### config.mk
export PLATFORM = asap7
export DESIGN_NAME = stb_fifo_fwd
export DESIGN_NICKNAME = d
export VERILOG_FILES = /design/src/rtl/stb_fifo_fwd.sv
export SDC_FILE = /design/constraint.sdc
export NUM_CORES = 1
export LEC_CHECK = 0
export CAP_MARGIN = 20
export CORE_MARGIN = 1.5
export CORE_UTILIZATION = 25
export CORNER = BC
export CTS_BUF_LIST = BUFx8_ASAP7_75t_R
export DETAILED_ROUTE_END_ITERATION = 7
export DONT_BUFFER_PORTS = 1
export GPL_TIMING_DRIVEN = 0
export PLACE_DENSITY = 0.53
export SYNTH_ARGS = -nofsm -noshare
export SYNTH_HDL_FRONTEND = slang
export SYNTH_SLANG_ARGS = --single-unit
### constraint.sdc
# times in ps, capacitances in fF
create_clock -name clk -period 540 [get_ports clk]
set_input_delay 108 -clock clk [delete_from_list [all_inputs] [get_ports clk]]
set_output_delay 108 -clock clk [all_outputs]
set_load 1 [all_outputs]
### src/rtl/stb_fifo_fwd.sv
// In-order store buffer with DCache drain port and youngest-match store-to-load forwarding.
// Drain and forwarding outputs depend only on registered state and the load lookup address.
module stb_fifo_fwd #(
  parameter  int ADDR_W = 8,
  parameter  int DATA_W = 16,
  parameter  int DEPTH  = 4,
  localparam int BE_W   = DATA_W / 8,
  localparam int PTR_W  = $clog2(DEPTH),
  localparam int CNT_W  = $clog2(DEPTH) + 1
) (
  input  logic              clk,
  input  logic              rst_n,
  input  logic              lsummu2stb_req,
  input  logic [ADDR_W-1:0] lsummu2stb_addr,
  input  logic [DATA_W-1:0] lsummu2stb_wdata,
  input  logic [BE_W-1:0]   lsummu2stb_sel_byte,
  output logic              stb2lsummu_ack,
  input  logic [ADDR_W-1:0] lsummu2stb_ld_addr,
  output logic              stb2lsummu_hit,
  output logic [DATA_W-1:0] stb2lsummu_rdata,
  output logic [BE_W-1:0]   stb2lsummu_sel_byte,
  output logic              stb2dcache_req,
  output logic [ADDR_W-1:0] stb2dcache_addr,
  output logic [DATA_W-1:0] stb2dcache_wdata,
  output logic [BE_W-1:0]   stb2dcache_sel_byte,
  input  logic              dcache2stb_ack,
  output logic [CNT_W-1:0]  stb_count,
  output logic              stb_empty,
  output logic              stb_full
);

  logic [ADDR_W-1:0] addr_q  [DEPTH];
  logic [DATA_W-1:0] wdata_q [DEPTH];
  logic [BE_W-1:0]   sel_q   [DEPTH];
  logic [DEPTH-1:0]  valid_q, valid_d;
  logic [PTR_W-1:0]  wr_ptr_q, wr_ptr_d;
  logic [PTR_W-1:0]  rd_ptr_q, rd_ptr_d;
  logic [CNT_W-1:0]  count_q, count_d;
  logic              push, pop;

  assign stb_empty      = (count_q == '0);
  assign stb_full       = (count_q == CNT_W'(DEPTH));
  assign stb_count      = count_q;
  assign stb2lsummu_ack = !stb_full;
  assign stb2dcache_req = !stb_empty;

  // Accept/drain decisions use only registered status, so a pop never frees a slot for a same-cycle push.
  assign push = lsummu2stb_req && !stb_full;
  assign pop  = dcache2stb_ack && !stb_empty;

  always_comb begin
    valid_d  = valid_q;
    wr_ptr_d = wr_ptr_q;
    rd_ptr_d = rd_ptr_q;
    count_d  = count_q;
    if (push) begin
      valid_d[wr_ptr_q] = 1'b1;
      wr_ptr_d          = wr_ptr_q + PTR_W'(1);
    end
    if (pop) begin
      valid_d[rd_ptr_q] = 1'b0;
      rd_ptr_d          = rd_ptr_q + PTR_W'(1);
    end
    if (push && !pop) begin
      count_d = count_q + CNT_W'(1);
    end else if (pop && !push) begin
      count_d = count_q - CNT_W'(1);
    end
  end

  always_ff @(posedge clk or negedge rst_n) begin
    if (!rst_n) begin
      valid_q  <= '0;
      wr_ptr_q <= '0;
      rd_ptr_q <= '0;
      count_q  <= '0;
    end else begin
      valid_q  <= valid_d;
      wr_ptr_q <= wr_ptr_d;
      rd_ptr_q <= rd_ptr_d;
      count_q  <= count_d;
    end
  end

  // Payload is qualified by valid_q everywhere it is read, so it carries no reset.
  always_ff @(posedge clk) begin
    if (push) begin
      addr_q[wr_ptr_q]  <= lsummu2stb_addr;
      wdata_q[wr_ptr_q] <= lsummu2stb_wdata;
      sel_q[wr_ptr_q]   <= lsummu2stb_sel_byte;
    end
  end

  always_comb begin
    stb2dcache_addr     = '0;
    stb2dcache_wdata    = '0;
    stb2dcache_sel_byte = '0;
    if (!stb_empty) begin
      stb2dcache_addr     = addr_q[rd_ptr_q];
      stb2dcache_wdata    = wdata_q[rd_ptr_q];
      stb2dcache_sel_byte = sel_q[rd_ptr_q];
    end
  end

  // Walk oldest-to-youngest starting at wr_ptr; later matches overwrite, so the youngest wins.
  always_comb begin : fwd_search
    logic [PTR_W-1:0] idx;
    stb2lsummu_hit      = 1'b0;
    stb2lsummu_rdata    = '0;
    stb2lsummu_sel_byte = '0;
    idx                 = wr_ptr_q;
    for (int k = 0; k < DEPTH; k++) begin
      if (valid_q[idx] && (addr_q[idx] == lsummu2stb_ld_addr)) begin
        stb2lsummu_hit      = 1'b1;
        stb2lsummu_rdata    = wdata_q[idx];
        stb2lsummu_sel_byte = sel_q[idx];
      end
      idx = idx + PTR_W'(1);
    end
  end

endmodule
==> out/qor.yml <==
timing:
  fin_tns_setup_ps: 0
  hold_violations: 0
  slew_viol_final: 0
  skew_ps: 2.53
  fin_crit_sh_pct: 85.7
  finalSetupViolCount: 0
  fmax_mhz: 2160
  tightest_slew_ps: 61.7
  rsz0062_at_grt: "no"
  maxSlewHeadroom_pct: 80.7
  fin_ws_ps: 77.4
  fin_crit_ps: 463
cts:
  cts.path.max_buffers: 2
  postCtsSetupRepairBufs: 0
  cts_resized: 0
  clockRootBuffer: "BUFx8"
  clkLatencyLatePin_ps: 47
  cts_made_buffers: 17
  cts_sinks: 115
  cts_max_level: 4
  cts_tree: "done"
  postCtsHoldBufs: 0
  clk_pin_slew_ps: 11
yosys:
  yosysTopAreaCell: "DFFHQNx1"
  synthesis.instances: 1243
  yosysSeqAreaShare_pct: 24.5
  yosysTopAreaCellShare_pct: 21.6
  syn_area_sq_um: 141
  synth_cell_types: 39
  synth-seq-cells: 115
  synth_area_per_cell_sq_um: 0.113
  ys_warn_count: 1
  synth_area_leaders: "DFFHQNx1 (22%), AO21x1 (14%), OA211x2 (9.9%)"
drt:
  route.vias.total: 11500
  drt_first_iter_violations: 275
  vias_per_cell: 7.89
  drt-total-wl_um: 4440
  drc: 0
  wire_per_inst_um: 3.04
  dr.pass1.iters: 4
  ant_nets: 0
placed_design:
  gp_congestion: 0.607
  port_buffers: 0
  post-place-ws_ps: 87.5
  dpl_cell_area_sq_um: 146
  dp_hpwl_um: 3740
global_routing:
  grt_pass1_vias: 9848
  track_usage_pct: 7.32
  grt_max_degree: 17
  overflow: 0
  grt_pass1_wl_um: 6320
power_and_ir_drop:
  power_w: 0.00359
  power_density_mw_per_mm2: 23900
  p_leak_nw: 92.7
  peakVddDrop_mv: 3.75
die:
  die_w_um: 26.7
  rows: 87
  die_area_sq_um: 714
  io_pins: 90
  start_util_pct: 25.3
  core_sq_um: 557
  fp.dieH_um: 26.7
setup_path:
  worstSetupStartpoint: "wr_ptr_q[0]$_DFFE_PN0P_"
  crit_fanout: 10
  cp.required_ps: 432
  critPathArrivalTime_ps: 355
  max_stage_delay_ps: 57
  r2r_end: "wdata_q[1][12]$_DFFE_PP_"
  rrSetupSlack_ps: 240
  r2r_cells: 10
  cpMaxStageDelayCell: "DFFASRHQNx1"
  path_cells: "INVx2, BUFx2, OA211x2, AOI21x1, XNOR2x1, AND4x1, AO22x2, BUFx4f, AND4x1, OA21x2"
  worstSetupPathType: "reg2out"
  cp-start-kind: "flip-flop"
  end_kind: "output pin"
  crit_top_cell: "AND4x1"
  r2r_start: "wr_ptr_q[1]$_DFFE_PN0P_"
finish:
  layout_commonest_cell: "AO21x1"
  final_core_util_pct: 27.0
  nFillCells: 2560
  regArea_sq_um: 34.5
  syn_to_final_growth_pct: 6.71
  nets: 1310
  num_antenna_cells: 0
  layout-drive-gt1-share_pct: 35.5
  multiInputGateArea_sq_um: 93.6
  fin_area_sq_um: 150
  mostFrequentLayoutCells: "AO21x1 (230), NAND2x1 (131), NOR2x1 (124)"
flow_run:
  drv_cap: 0
hold_path:
  hold_class: "in2async"
run_status:
  status: "complete, no violations"
[Yosys cell counts]
| cell | n |
|---|---|
| BUFx3 | 17 |
| INVx1 | 75 |
| AND2x2 | 74 |
| DFFHQNx1 | 104 |
| TIEHIx1 | 1 |
| INVx2 | 1 |
| BUFx12f | 1 |
| AOI211x1 | 7 |
| AO22x1 | 2 |
| OR5x1 | 1 |
| XNOR2x2 | 27 |
| AND4x1 | 19 |
| AO22x2 | 1 |
| OA21x2 | 79 |
| OR3x1 | 27 |
| XNOR2x1 | 3 |
| BUFx4f | 4 |
| OR4x1 | 5 |
| XOR2x1 | 2 |
| AOI22x1 | 10 |
| AND3x1 | 10 |
| INVx3 | 1 |
| AO21x1 | 230 |
| OR2x2 | 3 |
| NAND3x1 | 1 |
| DFFASRHQNx1 | 11 |
| BUFx6f | 1 |
| AO221x1 | 17 |
| AOI221x1 | 3 |
| XOR2x2 | 4 |
| NOR2x1 | 124 |
| AND5x1 | 3 |
| BUFx2 | 93 |
| OAI21x1 | 10 |
| AO211x2 | 2 |
| AOI21x1 | 19 |
| AND5x2 | 1 |
| NAND2x1 | 131 |
| OA211x2 | 119 |
[where the power goes]
part / internal (W) / switching (W) / total [W] / leakage, nW
combinational: 0.00122 / 0.00125 / 0.00247 / 72.0
sequential: 0.000623 / 0.000213 / 0.000836 / 17.5
clock: 0.000152 / 0.000132 / 0.000284 / 3.16
total: 0.00199 / 0.00159 / 0.00359 / 92.7
[critical path: cells and delay by family (launching register included)]
kind / cells / cell delay (ps)
AOI/OAI and AO/OA: 4 / 99
DFF: 1 / 57
buffers and inverters: 3 / 67
xor gates and xnor gates: 1 / 19
and+or+nand+nor: 2 / 57
[layer usage]
layer,track usage [%],routed length [um],vias to the layer above
M4,2.24,429,87
M6,0,0,0
M1,-,-,4367
M7,0,0,-
M3,14.7,2110,709
M2,17.0,1790,6349
M5,1.53,120,0
[per-stage QoR]
stage,hold WS [ps],instances
after CTS,41.0,1459
after floorplan,40.3,1253
after global routing,39.8,1459
final,42.7,1459
after global placement,45.8,1427
after detailed placement,45.9,1427
[cell type report]
| class | instances | share of cell area [%] |
|---|---|---|
| Multi-Input combinational cell | 934 | 62.3 |
| Sequential cell | 115 | 23.0 |
| Tap cell | 174 | 3.38 |
| Clock inverter | 15 | 0.631 |
| Clock buffer | 17 | 1.98 |
| Inverter | 77 | 2.27 |
| Tie cell | 11 | 0.321 |
| Buffer | 116 | 6.09 |
[worst max-delay path by stage]
stage	to	slack, ps	cells after the start
3_5_place_dp	stb2lsummu_rdata[5]	88	11
2_1_floorplan	stb2lsummu_rdata[11]	117	11
6_report	stb2lsummu_rdata[6]	77	10
4_1_cts	stb2lsummu_rdata[13]	77	10
3_3_place_gp	stb2lsummu_rdata[2]	87	11
5_1_grt	stb2lsummu_rdata[13]	66	10
[logic make-up (layout without fill, tap and decap cells)]
kind of cell,Yosys count,in the layout,synth area share (%)
buffers and inverters,193,225,8.92
AOI/OAI and AO/OA,499,499,37.0
and+or+nand+nor,399,399,25.3
other,1,11,0.0311
xor gates and xnor gates,36,36,4.16
DFF,115,115,24.5
[state kept, by name (all words and copies together), names as in the netlist]
name       flops
wdata_q       64
addr_q        32
sel_q          8
valid_q        4
stb_count      3
rd_ptr_q       2
wr_ptr_q       2
(Power assumes the default switching activity.)
